### config.mk
export PLATFORM = asap7
export DESIGN_NAME = alu_sequencer_flat
export DESIGN_NICKNAME = d
export VERILOG_FILES = /design/src/rtl/alu_sequencer_if.sv /design/src/rtl/alu_sequencer.sv /design/src/flat_wrapper.sv
export SDC_FILE = /design/constraint.sdc
export NUM_CORES = 1
export LEC_CHECK = 0
export BUFFER_PORTS_ARGS = -buffer_cell BUFx2_ASAP7_75t_R
export CAP_MARGIN = 40
export CORE_MARGIN = 0.5
export CORE_UTILIZATION = 35
export CORNER = BC
export CTS_CLUSTER_SIZE = 12
export DETAILED_ROUTE_END_ITERATION = 6
export PLACE_DENSITY = 0.58
export SLEW_MARGIN = 0
export SYNTH_ARGS = -nofsm -noshare
export SYNTH_HDL_FRONTEND = slang
export SYNTH_SLANG_ARGS = --single-unit
### constraint.sdc
# times in ps, capacitances in fF
create_clock -name clk -period 250 [get_ports clk]
set_input_delay 50 -clock clk [delete_from_list [all_inputs] [get_ports clk]]
set_output_delay 50 -clock clk [all_outputs]
set_load 5 [all_outputs]
### src/rtl/alu_sequencer_if.sv
// rtl/alu_sequencer_if.sv - command handshake between host and alu_sequencer
interface alu_sequencer_if #(
  parameter int AW = 2
);
  logic          cmd_valid;
  logic          cmd_ready;
  logic [3:0]    cmd_op;
  logic [AW-1:0] cmd_ra;
  logic [AW-1:0] cmd_rb;
  logic [AW-1:0] cmd_rd;

  modport master (output cmd_valid, cmd_op, cmd_ra, cmd_rb, cmd_rd, input cmd_ready);
  modport slave  (input cmd_valid, cmd_op, cmd_ra, cmd_rb, cmd_rd, output cmd_ready);
endinterface

### src/rtl/alu_sequencer.sv
// rtl/alu_sequencer.sv - register file plus issue/wait/writeback sequencer for the registered ALU
module alu_sequencer #(
  parameter int N    = 8,
  parameter int REGS = 4,
  parameter int AW   = 2
) (
  input  logic          clk,
  input  logic          rst,
  alu_sequencer_if.slave cmd,
  input  logic          wr_en,
  input  logic [AW-1:0] wr_addr,
  input  logic [N-1:0]  wr_data,
  input  logic [AW-1:0] rd_addr,
  output logic [N-1:0]  rd_data,
  output logic [N-1:0]  alu_A,
  output logic [N-1:0]  alu_B,
  output logic [3:0]    alu_s,
  input  logic [N-1:0]  alu_F,
  input  logic          alu_G,
  input  logic          alu_E,
  input  logic          alu_L,
  input  logic          alu_Zero,
  input  logic          alu_carryOut,
  input  logic          alu_Overflow,
  output logic          done,
  output logic [N-1:0]  res_F,
  output logic [5:0]    flags,
  output logic          busy
);

  typedef enum logic [1:0] {IDLE, ISSUE, WAIT, WB} state_t;

  state_t        state_q, state_d;
  logic [N-1:0]  regs [REGS];
  logic [AW-1:0] rd_q;
  logic [N-1:0]  res_q;
  logic [5:0]    flags_q;
  logic          accept;

  // rst gates ready so nothing is offered while the block is held in reset
  assign cmd.cmd_ready = (state_q == IDLE) && rst;
  assign accept        = cmd.cmd_valid && cmd.cmd_ready;
  assign busy          = (state_q != IDLE);
  assign done          = (state_q == WB);
  assign rd_data       = regs[rd_addr];

  always_ff @(posedge clk or negedge rst) begin
    if (!rst) begin
      state_q <= IDLE;
    end else begin
      state_q <= state_d;
    end
  end

  always_comb begin
    state_d = state_q;
    case (state_q)
      IDLE:    if (accept) state_d = ISSUE;
      ISSUE:   state_d = WAIT;
      WAIT:    state_d = WB;
      WB:      state_d = IDLE;
      default: state_d = IDLE;
    endcase
  end

  always_ff @(posedge clk or negedge rst) begin
    if (!rst) begin
      for (int i = 0; i < REGS; i++) regs[i] <= '0;
      alu_A   <= '0;
      alu_B   <= '0;
      alu_s   <= '0;
      rd_q    <= '0;
      res_q   <= '0;
      flags_q <= '0;
      res_F   <= '0;
      flags   <= '0;
    end else begin
      // operands come from the pre-edge regfile, so a same-cycle host write is not seen
      if (accept) begin
        alu_A <= regs[cmd.cmd_ra];
        alu_B <= regs[cmd.cmd_rb];
        alu_s <= cmd.cmd_op;
        rd_q  <= cmd.cmd_rd;
      end
      if (state_q == ISSUE) begin
        flags_q <= {alu_G, alu_E, alu_L, alu_Zero, alu_carryOut, alu_Overflow};
      end
      if (state_q == WAIT) begin
        res_q <= alu_F;
      end
      if (wr_en) begin
        regs[wr_addr] <= wr_data;
      end
      // later assignment makes the writeback win over a host write to the same index
      if (state_q == WB) begin
        regs[rd_q] <= res_q;
        res_F      <= res_q;
        flags      <= flags_q;
      end
    end
  end

endmodule

### src/flat_wrapper.sv
// flat-port wrapper written by rule: the top's interface ports become plain ports
module alu_sequencer_flat 
#(
  parameter int N    = 8,
  parameter int REGS = 4,
  parameter int AW   = 2
)
  (clk, rst, wr_en, wr_addr, wr_data, rd_addr, rd_data, alu_A, alu_B, alu_s, alu_F, alu_G, alu_E, alu_L, alu_Zero, alu_carryOut, alu_Overflow, done, res_F, flags, busy, cmd_cmd_valid, cmd_cmd_op, cmd_cmd_ra, cmd_cmd_rb, cmd_cmd_rd, cmd_cmd_ready);
  alu_sequencer_if #(.AW(AW)) cmd_i ();
  input  logic clk;
  input  logic rst;
  input  logic wr_en;
  input  logic [AW-1:0] wr_addr;
  input  logic [N-1:0] wr_data;
  input  logic [AW-1:0] rd_addr;
  output logic [N-1:0] rd_data;
  output logic [N-1:0] alu_A;
  output logic [N-1:0] alu_B;
  output logic [3:0] alu_s;
  input  logic [N-1:0] alu_F;
  input  logic alu_G;
  input  logic alu_E;
  input  logic alu_L;
  input  logic alu_Zero;
  input  logic alu_carryOut;
  input  logic alu_Overflow;
  output logic done;
  output logic [N-1:0] res_F;
  output logic [5:0] flags;
  output logic busy;
  input wire logic [$bits(cmd_i.cmd_valid)-1:0] cmd_cmd_valid;
  input wire logic [$bits(cmd_i.cmd_op)-1:0] cmd_cmd_op;
  input wire logic [$bits(cmd_i.cmd_ra)-1:0] cmd_cmd_ra;
  input wire logic [$bits(cmd_i.cmd_rb)-1:0] cmd_cmd_rb;
  input wire logic [$bits(cmd_i.cmd_rd)-1:0] cmd_cmd_rd;
  output wire logic [$bits(cmd_i.cmd_ready)-1:0] cmd_cmd_ready;
  assign cmd_i.cmd_valid = cmd_cmd_valid;
  assign cmd_i.cmd_op = cmd_cmd_op;
  assign cmd_i.cmd_ra = cmd_cmd_ra;
  assign cmd_i.cmd_rb = cmd_cmd_rb;
  assign cmd_i.cmd_rd = cmd_cmd_rd;
  assign cmd_cmd_ready = cmd_i.cmd_ready;
  alu_sequencer #(.N(N), .REGS(REGS), .AW(AW)) u_core (.clk(clk), .rst(rst), .cmd(cmd_i), .wr_en(wr_en), .wr_addr(wr_addr), .wr_data(wr_data), .rd_addr(rd_addr), .rd_data(rd_data), .alu_A(alu_A), .alu_B(alu_B), .alu_s(alu_s), .alu_F(alu_F), .alu_G(alu_G), .alu_E(alu_E), .alu_L(alu_L), .alu_Zero(alu_Zero), .alu_carryOut(alu_carryOut), .alu_Overflow(alu_Overflow), .done(done), .res_F(res_F), .flags(flags), .busy(busy));
endmodule
* After elaboration in Yosys (flattened, before gate mapping) *
Cells that the tools add are included.

word-level totals
  flip-flop bits (word level) = 84
  bits of input ports = 40
  logic and storage cells = 54

cells by class
  magnitude comparators = 7
  equality and inequality tests = 4
  muxes and demuxes = 19
  bitwise gates (word level) = 5
  reduce and logical (&&, ||, !) cells = 6

operators with widths
  cell                                                         number
  bitwise mux 32 bit                                           2
  2-to-1 mux 32 bit                                            2
  2-to-1 mux 8 bit                                             8
  binary-select mux 8 bit (select 2 bit)                       3
  demux 8 bit (select 2 bit)                                   2
  >= comparator 3 bit (second input constant)                  5
  NOT 2 -> 3 bit                                               5
  one-hot mux 2 bit (4 select lines)                           1
  less-than comparator 3 x 1 -> 1 bit (second input constant)  2
  == test 2 bit (second input constant)                        2
  logical AND 1 bit                                            4
  == test 2 x 1 -> 1 bit (second input constant)               1
  zero test 2 bit                                              1
  2-to-1 mux 2 bit                                             1
  inequality test 2 x 1 -> 1 bit (second input constant)       1
  nonzero test 2 bit                                           1

* Logic depth before layout (Yosys ltp) *
Gate-level depths: netlist (run 1).

  depth after elaboration = 9
  mapped depth = 6
  gate-level depth less buffers = 4

* Worst setup path before layout (run 1) *
Ideal clock, no wire load.

  kind = input -> output
  start = input rd_addr[0]
  end = output rd_data[0]
  data arrival time = 140.9 ps
  path slack = 59.1 ps
  stages = 4
  cell sequence = BUFx2 > INVx1 > OA211x2 > AO21x1

on the way
  cells in the longest elaborated chain, start to end = 4

RTL lines
  item                                                  line                 source
  start, declared                                       flat_wrapper.sv:15   input logic [AW-1:0] rd_addr;
  NOT 2 -> 3 bit (implied by the code)                  alu_sequencer.sv:45  assign rd_data = regs[rd_addr];
  binary-select mux 8 bit (select 2 bit)                alu_sequencer.sv:45
  2-to-1 mux 8 bit (implied by the code) (2 in series)  alu_sequencer.sv:45
  end, declared                                         flat_wrapper.sv:16   output logic [N-1:0] rd_data;

No other way between the ends. The select of a mux whose other input is x is not followed.

* Worst setup path after layout (run 1) *
  start = register u_core.regs[14] (netlist bit)
  end = output rd_data[6]

on the way
  cells in the longest elaborated chain, start to end = 3

RTL lines
  item                                                  line                 source
  start, declared                                       alu_sequencer.sv:34  logic [N-1:0] regs [REGS];
  start signal, assigned by index                       alu_sequencer.sv:92  regs[wr_addr] <= wr_data;
  start signal, assigned by index                       alu_sequencer.sv:96  regs[rd_q] <= res_q;
  binary-select mux 8 bit (select 2 bit)                alu_sequencer.sv:45
  2-to-1 mux 8 bit (implied by the code) (2 in series)  alu_sequencer.sv:45

No other way between the ends. The select of a mux whose other input is x is not followed.

==> metrics list, run 1 <==
- The flow ran to the end, and the final reports show no timing, DRC or antenna violations.
- H-tree depth reported by CTS: 3
- Area growth from synthesis to layout: 15.4%
- Kind of start point of the critical path: register
- Sequential share of the synthesized area: around two fifths
- Registers take roughly 32 um2.
- Worst-Margin Slew: 117 ps
* Cell area power density: roughly 33,000 nW/um2
* Wire length of the first global-routing pass: roughly 2800 um
* Primary FF master, synth: DFFASRHQNx1
- Counting distinct cell types in the post-synthesis netlist gives 27.
- The first detailed-routing pass took 4 iterations.
- Register bit count reported by yosys: between 80 and 90
- Total power of the final layout: around 3.1 mW
* Cell taking the most area after synthesis: DFFASRHQNx1
* Number of filler cells placed in the layout: ~1,100
- Commonest cells after routing, fill and taps aside: INVx1, BUFx2, DFFASRHQNx1, TIEHIx1, NAND2x1
- After detailed routing, the average wire length per cell comes to around 2.2 um.
- The slowest stage of the critical path belongs to the cell DFFASRHQNx1.
* Via count of the first global-routing pass: approximately 5,300
* Total number of placement rows: between 50 and 60
* CTS root buf: BUFx4
- Cells resized by post-CTS repair: 0
- Once the clock tree was built, the setup fixing pass inserted 0 buffers.
- Routability-driven placement finished with a final weighted congestion of 0.566.
- Largest net degree at the start of global routing: 85
- Reg-to-reg critical path endpoint: u_core.regs[6]$_DFF_PN0_
- Worst-case clock buffer depth: 2
* Required @ worst endpoint: 200 ps
* Post-route design area: 92.8 um2
- Final hold slack: between 10 and 15 ps
* # nets final: 756
- Min-Delay Path Class: in2reg
- Die Area: ~260 um2
* Critical path data arrival time: ~180 ps
* Antenna Nets Post-Route: 0
- Yosys Warn Count: 1
- Setup repair after global routing left no endpoint under its margin.
- Final period util: ~93%
* Cell Count Post-Placement: around 820
- Setup TNS: 0 ps
* Worst Hold Launch: alu_Zero
- Vert. Die Dim: around 16 um
- Combined area of all synthesized cells: 80.4 um2
- Once layout is complete, the utilization of the core stands at around 41%.
- Worst Hold Endpoint: u_core.flags_q[2]$_DFFE_PN0P_
* Headroom to the max-slew limit: 63.4%
- Summed over all layers, the routed wires come to roughly 1800 um.
- Share of async-settable or async-resettable flops after synthesis: 100%
- Clock-pin slew of the registers on the worst-case setup and hold paths: 22 ps
* Shortest period the worst path allows: 233 ps
* # IOs: 85
- Total clock buffers created by CTS: 9
* Global-route usage over all layers: approximately 8.4%
- Most common cell after layout, fill and taps aside: INVx1
* WP buf/inv: 1
- Post-Place Cell Area: around 90 um2
- The max-slew violation count is 0.
* Grt ovf: 0
* Dpl hpwl: about 1400 um
- Crit-path leading delay family: flip-flops
- Die width: between 15 and 20 um
* DR vias: about 5,800
- Reg-to-reg setup timing slack: 37 ps
- The worst setup path is of the reg2out kind.
- Number of sinks driven by the clock tree: between 80 and 90
- Placeable core region: ~220 um2
* Clock tree from TritonCTS: built
* Residual DRC count: 0
* Max_cap viols: 0
* Final hold violation count: 0
* Worst Slack Setup Final: 17.2 ps
* Clock latency of the later-clocked register in the worst-skew pair: 50 ps
* Number of instances in the synthesized netlist: around 570
- List of cells traversed by the critical path: NAND2x1, OA211x2, AO21x1, BUFx2
- The worst-case IR drop observed on VDD is roughly 6.8 mV.
- Summing all multi-input logic gate instances after layout gives ~40 um2.
* Reg-to-reg critical path startpoint: u_core.state_q[0]$_DFFE_PN0P_
- Timing analysis after detailed placement gives a worst setup slack of roughly 34 ps.
- Critical path peak fanout: 4
- For this configuration, the core starts out at a cell density of 36.0%.
- Along the worst hold path, the cell count comes to 2.
- The count of buffers added on input and output ports is between 80 and 90.
- Timing-limited maximum frequency: between 4000 and 5000 MHz
- Hold repair after CTS inserted 0 buffers.
- Largest cells by area after synthesis: DFFASRHQNx1, OA31x2, NAND2x1, OA211x2, AO21x1
* Initial drt markers: between 100 and 150
- The count of cells in the finished layout, fillers not included, comes to 831.
- Of the post-synthesis cell area, the dominant cell type holds about two fifths.
* Leakage power: about 43 nW
* Share of final-layout standard cells stronger than drive strength 1: roughly two fifths
* Crit path capture type: primary output
- Dividing the detail-routed via count by the number of cells gives ~6.9.
- In this run the mean area of a mapped cell was 0.142 um2.
- Setup violations remaining at the end of the flow were counted as 0.
* Largest incremental delay on the critical path: approximately 61 ps
- R2R depth: 4
- Number of diodes added for antenna fixing: 0
- On the final layout, the worst clock skew is about 3.6 ps.
how the worst max path moves through the flow:
| stage | from | end | slack, ps | depth (start not counted) |
|---|---|---|---|---|
| 4_1_cts | u_core.regs[14]$_DFF_PN0_ | rd_data[6] | 18 | 4 |
| 5_1_grt | u_core.regs[13]$_DFF_PN0_ | rd_data[5] | 12 | 4 |
| 6_report | u_core.regs[14]$_DFF_PN0_ | rd_data[6] | 17 | 4 |
| 2_1_floorplan | rd_addr[0] | rd_data[0] | 59 | 4 |
| 3_3_place_gp | rd_addr[0] | rd_data[4] | 37 | 5 |
| 3_5_place_dp | rd_addr[0] | rd_data[4] | 34 | 5 |
cell usage after synthesis, types with 6 or more instances:
cell type / instances
BUFx2: 27
NAND2x1: 59
OR3x1: 9
OA31x2: 56
NOR2x1: 9
OA21x2: 32
DFFASRHQNx1: 84
OR4x1: 17
BUFx3: 8
INVx1: 86
AO21x1: 43
AND4x1: 33
OR2x2: 24
AND2x2: 6
OA211x2: 40
AND3x1: 15
registers in the layout, indices dropped and copies added, names as in the netlist:
register / flops
u_core.regs: 32
u_core.res_F: 8
u_core.flags: 6
u_core.rd_q: 2
u_core.alu_B: 8
u_core.res_q: 8
u_core.alu_s: 4
u_core.alu_A: 8
u_core.state_q: 2
u_core.flags_q: 6
power by group:
group	total (mW)	switching [mW]	leakage, nW	internal [mW]
sequential	1.08	0.190	9.86	0.893
combinational	1.67	0.884	31.4	0.790
clock	0.329	0.198	1.34	0.131
metal layers:
metal	GRT usage, %	wire length, um	vias to the layer above
M2	20.3	741	3199
M1	-	-	2178
M7	0	0	-
M6	0	0	0
M5	2.59	63	2
M4	2.26	141	61
M3	16.0	840	326
kinds of logic (layout without fill, tap and decap cells):
logic type | Yosys count | after routing | share of synthesized area, %
AND/OR/NAND/NOR | 177 | 177 | 20.6
AO/OA/AOI/OAI | 172 | 172 | 29.9
buffers and inverters | 134 | 204 | 9.81
flip-flops | 84 | 84 | 39.6
other | 1 | 84 | 0.0544
layout make-up:
type	count	share of cell area, %
Clock inverter	6	0.833
Tie cell	84	3.96
Multi-Input combinational cell	349	43.8
Sequential cell	84	34.3
Inverter	90	4.34
Tap cell	110	3.46
Timing Repair Buffer	98	8.04
Clock buffer	10	1.24
No activity file was read; power rests on OpenSTA's default activity.
==> inputs of run 2 (changes only) <==
Settings changed: CORE_UTILIZATION 35 to 63, PLACE_DENSITY 0.58 to 0.9.
==> metrics list, run 2 (same netlist as run 1, synthesis figures left out) <==
- Run status: completed
* Maximum ir drop on the vdd rail: 20.2 mV (+200%)
* Average wire per standard cell: 2.02 um (-6.0%)
- Register ranked first by flip-flop count: u_core.regs
* Grt ovf: 0 (unchanged)
- The library cell used most frequently in the layout, excluding fill and tap cells, is INVx1.
- The accumulated negative setup slack was 0 ps (unchanged).
* Kind of start point of the critical path: register
- Worst-case clock buffer depth: 2 (unchanged)
- The half-perimeter wire length of the detailed placement result came to 1220 um (-9.7%).
* Final period util: 93.6% (+0.46 points)
* Critical path peak fanout: 4 (unchanged)
- Total clock buffers created by CTS: 9 (unchanged)
- From synthesis to final layout, the design area changed by 14.1%.
- Worst Hold Depth: 2 (unchanged)
* CTS root buf: BUFx4
* Die width: 12.3 um (-24%)
- The required time at the worst-slack endpoint came to 200 ps (about the same).
* Shortest period the worst path allows: 234 ps (+1.14 ps)
- The CTS sink count is 84 (unchanged).
- The worst max-slew margin expressed relative to the limit came to 67.1% (+3.7 points).
- The count of endpoints failing hold in the final timing report was 0 (unchanged).
- The deepest level of the CTS H-tree came to 3 (unchanged).
- The number of setup buffers added after CTS came to 0 (unchanged).
- Max_cap viols: 0 (unchanged)
* Final estimated routing congestion in global placement: 0.591 (+4.4%)
* Crit path capture type: primary output
* R2R depth: 4 (unchanged)
* Max reg flops: 32 (unchanged)
* Clock-pin slew of the registers on the worst-case setup and hold paths: 20 ps (about the same)
* Max Transition Viols Final: 0 (unchanged)
- The wire length reported by the detailed router came to 1620 um (-9.3%).
* Worst Hold Endpoint: u_core.flags_q[2]$_DFFE_PN0P_
- Critical path data arrival time: 184 ps (about the same)
- The count of pins on the block boundary is 85 (unchanged).
* Worst Hold Launch: alu_Zero
- Reg-to-reg critical path startpoint: u_core.state_q[0]$_DFFE_PN0P_
- Cts-stage hold buffer count: 0 (unchanged)
* Initial drt markers: 166 (+39%)
- The first-pass GRT wire length came to 2560 um (-7.6%).
- The highest attainable clock frequency came to 4270 MHz (-0.49%).
* Cells resized by post-CTS repair: 0 (unchanged)
* Vert. Die Dim: 12.3 um (-24%)
* Cell area power density: 33,600 nW/um2 (+1.2%)
- The share of final-layout standard cells stronger than drive strength 1 came to 38.8% (-0.085 points).
* Residual DRC count: 0 (unchanged)
- Total number of placement rows: 41 (-25%)
* Setup repair after global routing missed its margin: false
* Reg-to-reg setup timing slack: 48 ps (+11 ps)
* Via count of the first global-routing pass: 5,273 (-0.70%)
* # nets final: 755 (-0.13%)
* Average vias per placed instance: 7.36 (+6.0%)
- The maximum number of pins on one net before global-route repair is 85 (unchanged).
* DR vias: 5,901 (+2.3%)
- Worst setup path category: reg2out
* Number of failing setup endpoints in the final timing report: 0 (unchanged)
- Leakage power: 42.7 nW (+0.26%)
- In this run the worst hold path is classified as in2reg.
- Clock latency of the later-clocked register in the worst-skew pair: 49 ps (about the same)
* Number of optimization iterations in the first detailed-route pass: 4 (unchanged)
- Clock tree from TritonCTS: built
- Antenna Nets Post-Route: 0 (unchanged)
- Number of diodes added for antenna fixing: 0 (unchanged)
- The core area came to 124 um2 (-44%).
* Starting density of the core: 64.7% (+29 points)
* Worst-Margin Slew: 105 ps (-11.9 ps)
* IO Port Bufs: 84 (unchanged)
* Die Area: 151 um2 (-42%)
- The worst setup skew after layout came to 3.83 ps (+0.261 ps).
* Reg-to-reg critical path endpoint: u_core.regs[25]$_DFF_PN0_
- The final worst hold slack came to 14.4 ps (+1.42 ps).
* Commonest cells after routing, fill and taps aside: INVx1, BUFx2, DFFASRHQNx1, TIEHIx1, NAND2x1
- Global-route usage over all layers: 13.3% (+4.9 points)
## run 2: per-layer routing
layer / GRT usage [%] / wire length (um) / vias up
M2: 31.5 / 537 / 3210
M5: 3.36 / 52 / 0
M6: 0 / 0 / 0
M3: 27.3 / 819 / 453
M1: - / - / 2176
M4: 3.17 / 212 / 62
M7: 0 / 0 / -
## run 2: area by class of cell
type	instances	area, um2
Clock inverter	4	0.350
Timing Repair Buffer	97	7.44
Sequential cell	84	31.8
Tie cell	84	3.67
Inverter	90	4.02
Multi-Input combinational cell	349	40.7
Fill cell	579	32.6
Clock buffer	12	1.40
Tap cell	82	2.39
## run 2: worst max-delay path by stage
| stage | slack [ps] | depth (start not counted) | to | start |
|---|---|---|---|---|
| 5_1_grt | 10 | 3 | done | u_core.state_q[0]$_DFFE_PN0P_ |
| 4_1_cts | 17 | 3 | done | u_core.state_q[0]$_DFFE_PN0P_ |
| 3_3_place_gp | 34 | 6 | rd_data[5] | rd_addr[1] |
| 6_report | 16 | 4 | rd_data[4] | u_core.regs[12]$_DFF_PN0_ |
| 2_1_floorplan | 59 | 4 | rd_data[0] | rd_addr[0] |
| 3_5_place_dp | 31 | 6 | rd_data[4] | rd_addr[1] |
## run 2: report_power, final
group	total [mW]	switching (mW)	internal (mW)
Sequential	1.09	0.195	0.893
Combinational	1.67	0.881	0.791
Clock	0.328	0.182	0.146
Total	3.09	1.26	1.83
## run 2: metrics by stage
step	setup slack (ps)	total power, mW	area [um2]	instances	utilization (%)
floorplan	59.1	2.48	84.1	651	-
global placement	33.9	2.73	90.0	786	72.4
detailed placement	31.1	2.76	90.0	786	72.4
CTS	17.4	3.08	91.8	802	73.8
global route	10.1	3.17	91.8	802	73.8
finish	16.1	3.09	91.8	802	73.8
## run 2: critical path, stage by stage (launching register included)
cell and delay (ps):
DFFASRHQNx1 61, NAND2x1 9, OA211x2 26, AO21x1 17, BUFx2 20
==> inputs of run 3 (changes only) <==
Settings changed: CORE_UTILIZATION 63 to 40, PLACE_DENSITY 0.9 to 0.64, SKIP_CTS_REPAIR_TIMING from default to 1.
==> metrics list, run 3 (same netlist as run 1, synthesis figures left out) <==
* Total number of placement rows: 52 (+27%)
- Via count of the first global-routing pass: 5,436 (+3.1%)
- Compared with the post-synthesis result, the final layout area differs by 15.1%.
- The clock-pin slew on the worst setup and hold paths is 18 ps (-2 ps).
- The latest clock arrival within the worst-skew pair came to 49 ps (about the same).
- Placeable core region: 198 um2 (+59%)
* Crit path capture type: primary output
- Register ranked first by flip-flop count: u_core.regs
- The final worst hold slack came to 12.4 ps (-2.00 ps).
* Place WS: 27.7 ps (-3.38 ps)
* Max_cap viols: 0 (unchanged)
* Portion of total power attributed to the clock network: 11.1% (+0.5 points)
- The effective utilization at floorplan is 40.6% (-24 points).
- Leakage power: 42.8 nW (+0.26%)
- Antenna Nets Post-Route: 0 (unchanged)
- The accumulated negative setup slack is 0 ps (unchanged).
- Share of final-layout standard cells stronger than drive strength 1: 38.8% (+0.085 points)
* # IOs: 85 (unchanged)
- The worst path setup slack after routing is 15.9 ps (-0.217 ps).
* Global-route usage over all layers: 9.44% (-3.8 points)
- The total of buffers placed on input and output ports came to 84 (unchanged).
- The routed wire length per instance is 2.12 um (+4.8%).
- The half-perimeter wire length of the detailed placement result came to 1340 um (+9.6%).
- Worst-Margin Slew: 128 ps (+22.6 ps)
- # nets final: 758 (+0.40%)
* Maximum ir drop on the vdd rail: 6.88 mV (-66%)
- The total clock buffers created by CTS is 9 (unchanged).
- Final hold violation count: 0 (unchanged)
- Timing-limited maximum frequency: 4270 MHz (about the same)
- The number of standard cells in the layout, taps in and fillers out is 825 (+2.9%).
- Comb power frac: 53.9% (-0.2 points)
- Worst-case clock buffer depth: 2 (unchanged)
- The total placed instance area came to 90.7 um2 (+0.78%).
- DR vias: 5,758 (-2.4%)
- Largest net degree at the start of global routing: 53 (-38%)
- Die width: 15.2 um (+23%)
- The number of flip-flops in the largest register is 32 (unchanged).
- Number of failing setup endpoints in the final timing report: 0 (unchanged)
- CTS root buf: BUFx4
* Worst setup path category: reg2out
* Final estimated routing congestion in global placement: 0.594 (+0.56%)
- Final period util: 93.7% (about the same)
- The worst setup skew after layout was 3.70 ps (-0.130 ps).
* Max Transition Viols Final: 0 (unchanged)
- Residual DRC count: 0 (unchanged)
- The count of placed standard cells including taps came to 810 (+3.1%).
- Commonest cells after routing, fill and taps aside: INVx1, BUFx2, DFFASRHQNx1, TIEHIx1, NAND2x1
- WL M2: 686 um (+28%)
* Switching power summed over all nets: 1.25 mW (-0.56%)
- The wire length reported by the detailed router came to 1750 um (+7.8%).
- The iteration count of the initial detailed-routing pass was 4 (unchanged).
- Required @ worst endpoint: 200 ps (about the same)
* Min-Delay Path Class: in2async
* Grt ovf: 0 (unchanged)
- The biggest fanout along the worst timing path is 17 (+13).
- The library cell used most frequently in the layout, excluding fill and tap cells, is INVx1.
- H-tree depth reported by CTS: 3 (unchanged)
- The final design instance area without fill is 92.6 um2 (+0.91%).
- The part of the power in registers came to 35.0% (-0.2 points).
* Critical path data arrival time: 184 ps (about the same)
- Vert. Die Dim: 15.2 um (+23%)
- Headroom to the max-slew limit: 60.1% (-7.1 points)
* Detail Route M4 WL: 140 um (-34%)
* Cell area power density: 33,500 nW/um2 (-0.31%)
- The flow ran to the end, and the final reports show no timing, DRC or antenna violations.
- Number of diodes added for antenna fixing: 0 (unchanged)
* Average vias per placed instance: 6.98 (-5.1%)
- Initial drt markers: 134 (-19%)
* Setup repair after global routing missed its margin: false
- The time the worst path needs with I/O delays and setup came to 234 ps (+0.217 ps).
- Kind of start point of the critical path: register
- Pint: 1.86 mW (+1.4%)
- Fraction of power spent switching nets: 40.3% (-0.47 points)
- Wire length of the first global-routing pass: 2760 um (+7.6%)
- The area enclosed by the die boundary was 230 um2 (+52%).
- TritonCTS built the clock tree.
* Top routing layer used: M5
* M3 WL: 869 um (+6.1%)
* Number of sinks driven by the clock tree: 84 (unchanged)
run 3: cell types whose count changed in the layout (fill, tap and decap cells not counted), sizes merged:
cell	previous run	this run
BUF	109	112
INV	94	92
run 3: metrics by stage:
stage          power, mW  utilization [%]
3_5_place_dp        2.77             45.9
6_report            3.11             46.8
2_1_floorplan       2.48                -
3_3_place_gp        2.75             45.9
4_1_cts             3.11             46.8
5_1_grt             3.21             46.8
run 3: worst max-delay path, cell delays in order (launching register included):
cell and delay, ps:
DFFASRHQNx1 60, OR2x6 32, INVx4 18, BUFx2 24
run 3: path summary, 6_finish.rpt:
check | start | endpoint | slack, ps | cells after the start
worst max-delay path | u_core.state_q[0]$_DFFE_PN0P_ | done | 16 | 3
worst min-delay path | rst | u_core.flags[5]$_DFFE_PN0P_ | 12 | 2
worst max register to register | u_core.state_q[0]$_DFFE_PN0P_ | u_core.regs[24]$_DFF_PN0_ | 45 | 4
worst min register to register | u_core.res_q[3]$_DFFE_PN0P_ | u_core.res_F[3]$_DFFE_PN0P_ | 45 | 2
max in group asynchronous | rst | u_core.regs[0]$_DFF_PN0_ | 158 | 3
min in group clk | alu_Zero | u_core.flags_q[2]$_DFFE_PN0P_ | 16 | 2
run 3: area by class of cell:
class	instances	area (um2)
clock buffer	12	1.62
sequential	84	31.8
clock inverter	2	0.190
tie	84	3.67
timing repair buffer	100	7.57
fill	1055	105
tap	104	3.03
multi-input combinational	349	40.7
inverter	90	4.02
run 3: power groups by stage:
stage | Combinational [mW] | Clock [mW] | Sequential (mW)
floorplan | 1.42 | 0 | 1.06
global route | 1.74 | 0.364 | 1.10
finish | 1.67 | 0.346 | 1.09
global placement | 1.65 | 0 | 1.10
detailed placement | 1.67 | 0 | 1.10
CTS | 1.68 | 0.350 | 1.09
run 3: metal layers:
metal  vias to the layer above  GRT usage (%)
M1                        2180              -
M2                        3154           22.5
M3                         351           19.1
M4                          73           2.06
M5                           0           2.37
M6                           0              0
M7                           -              0
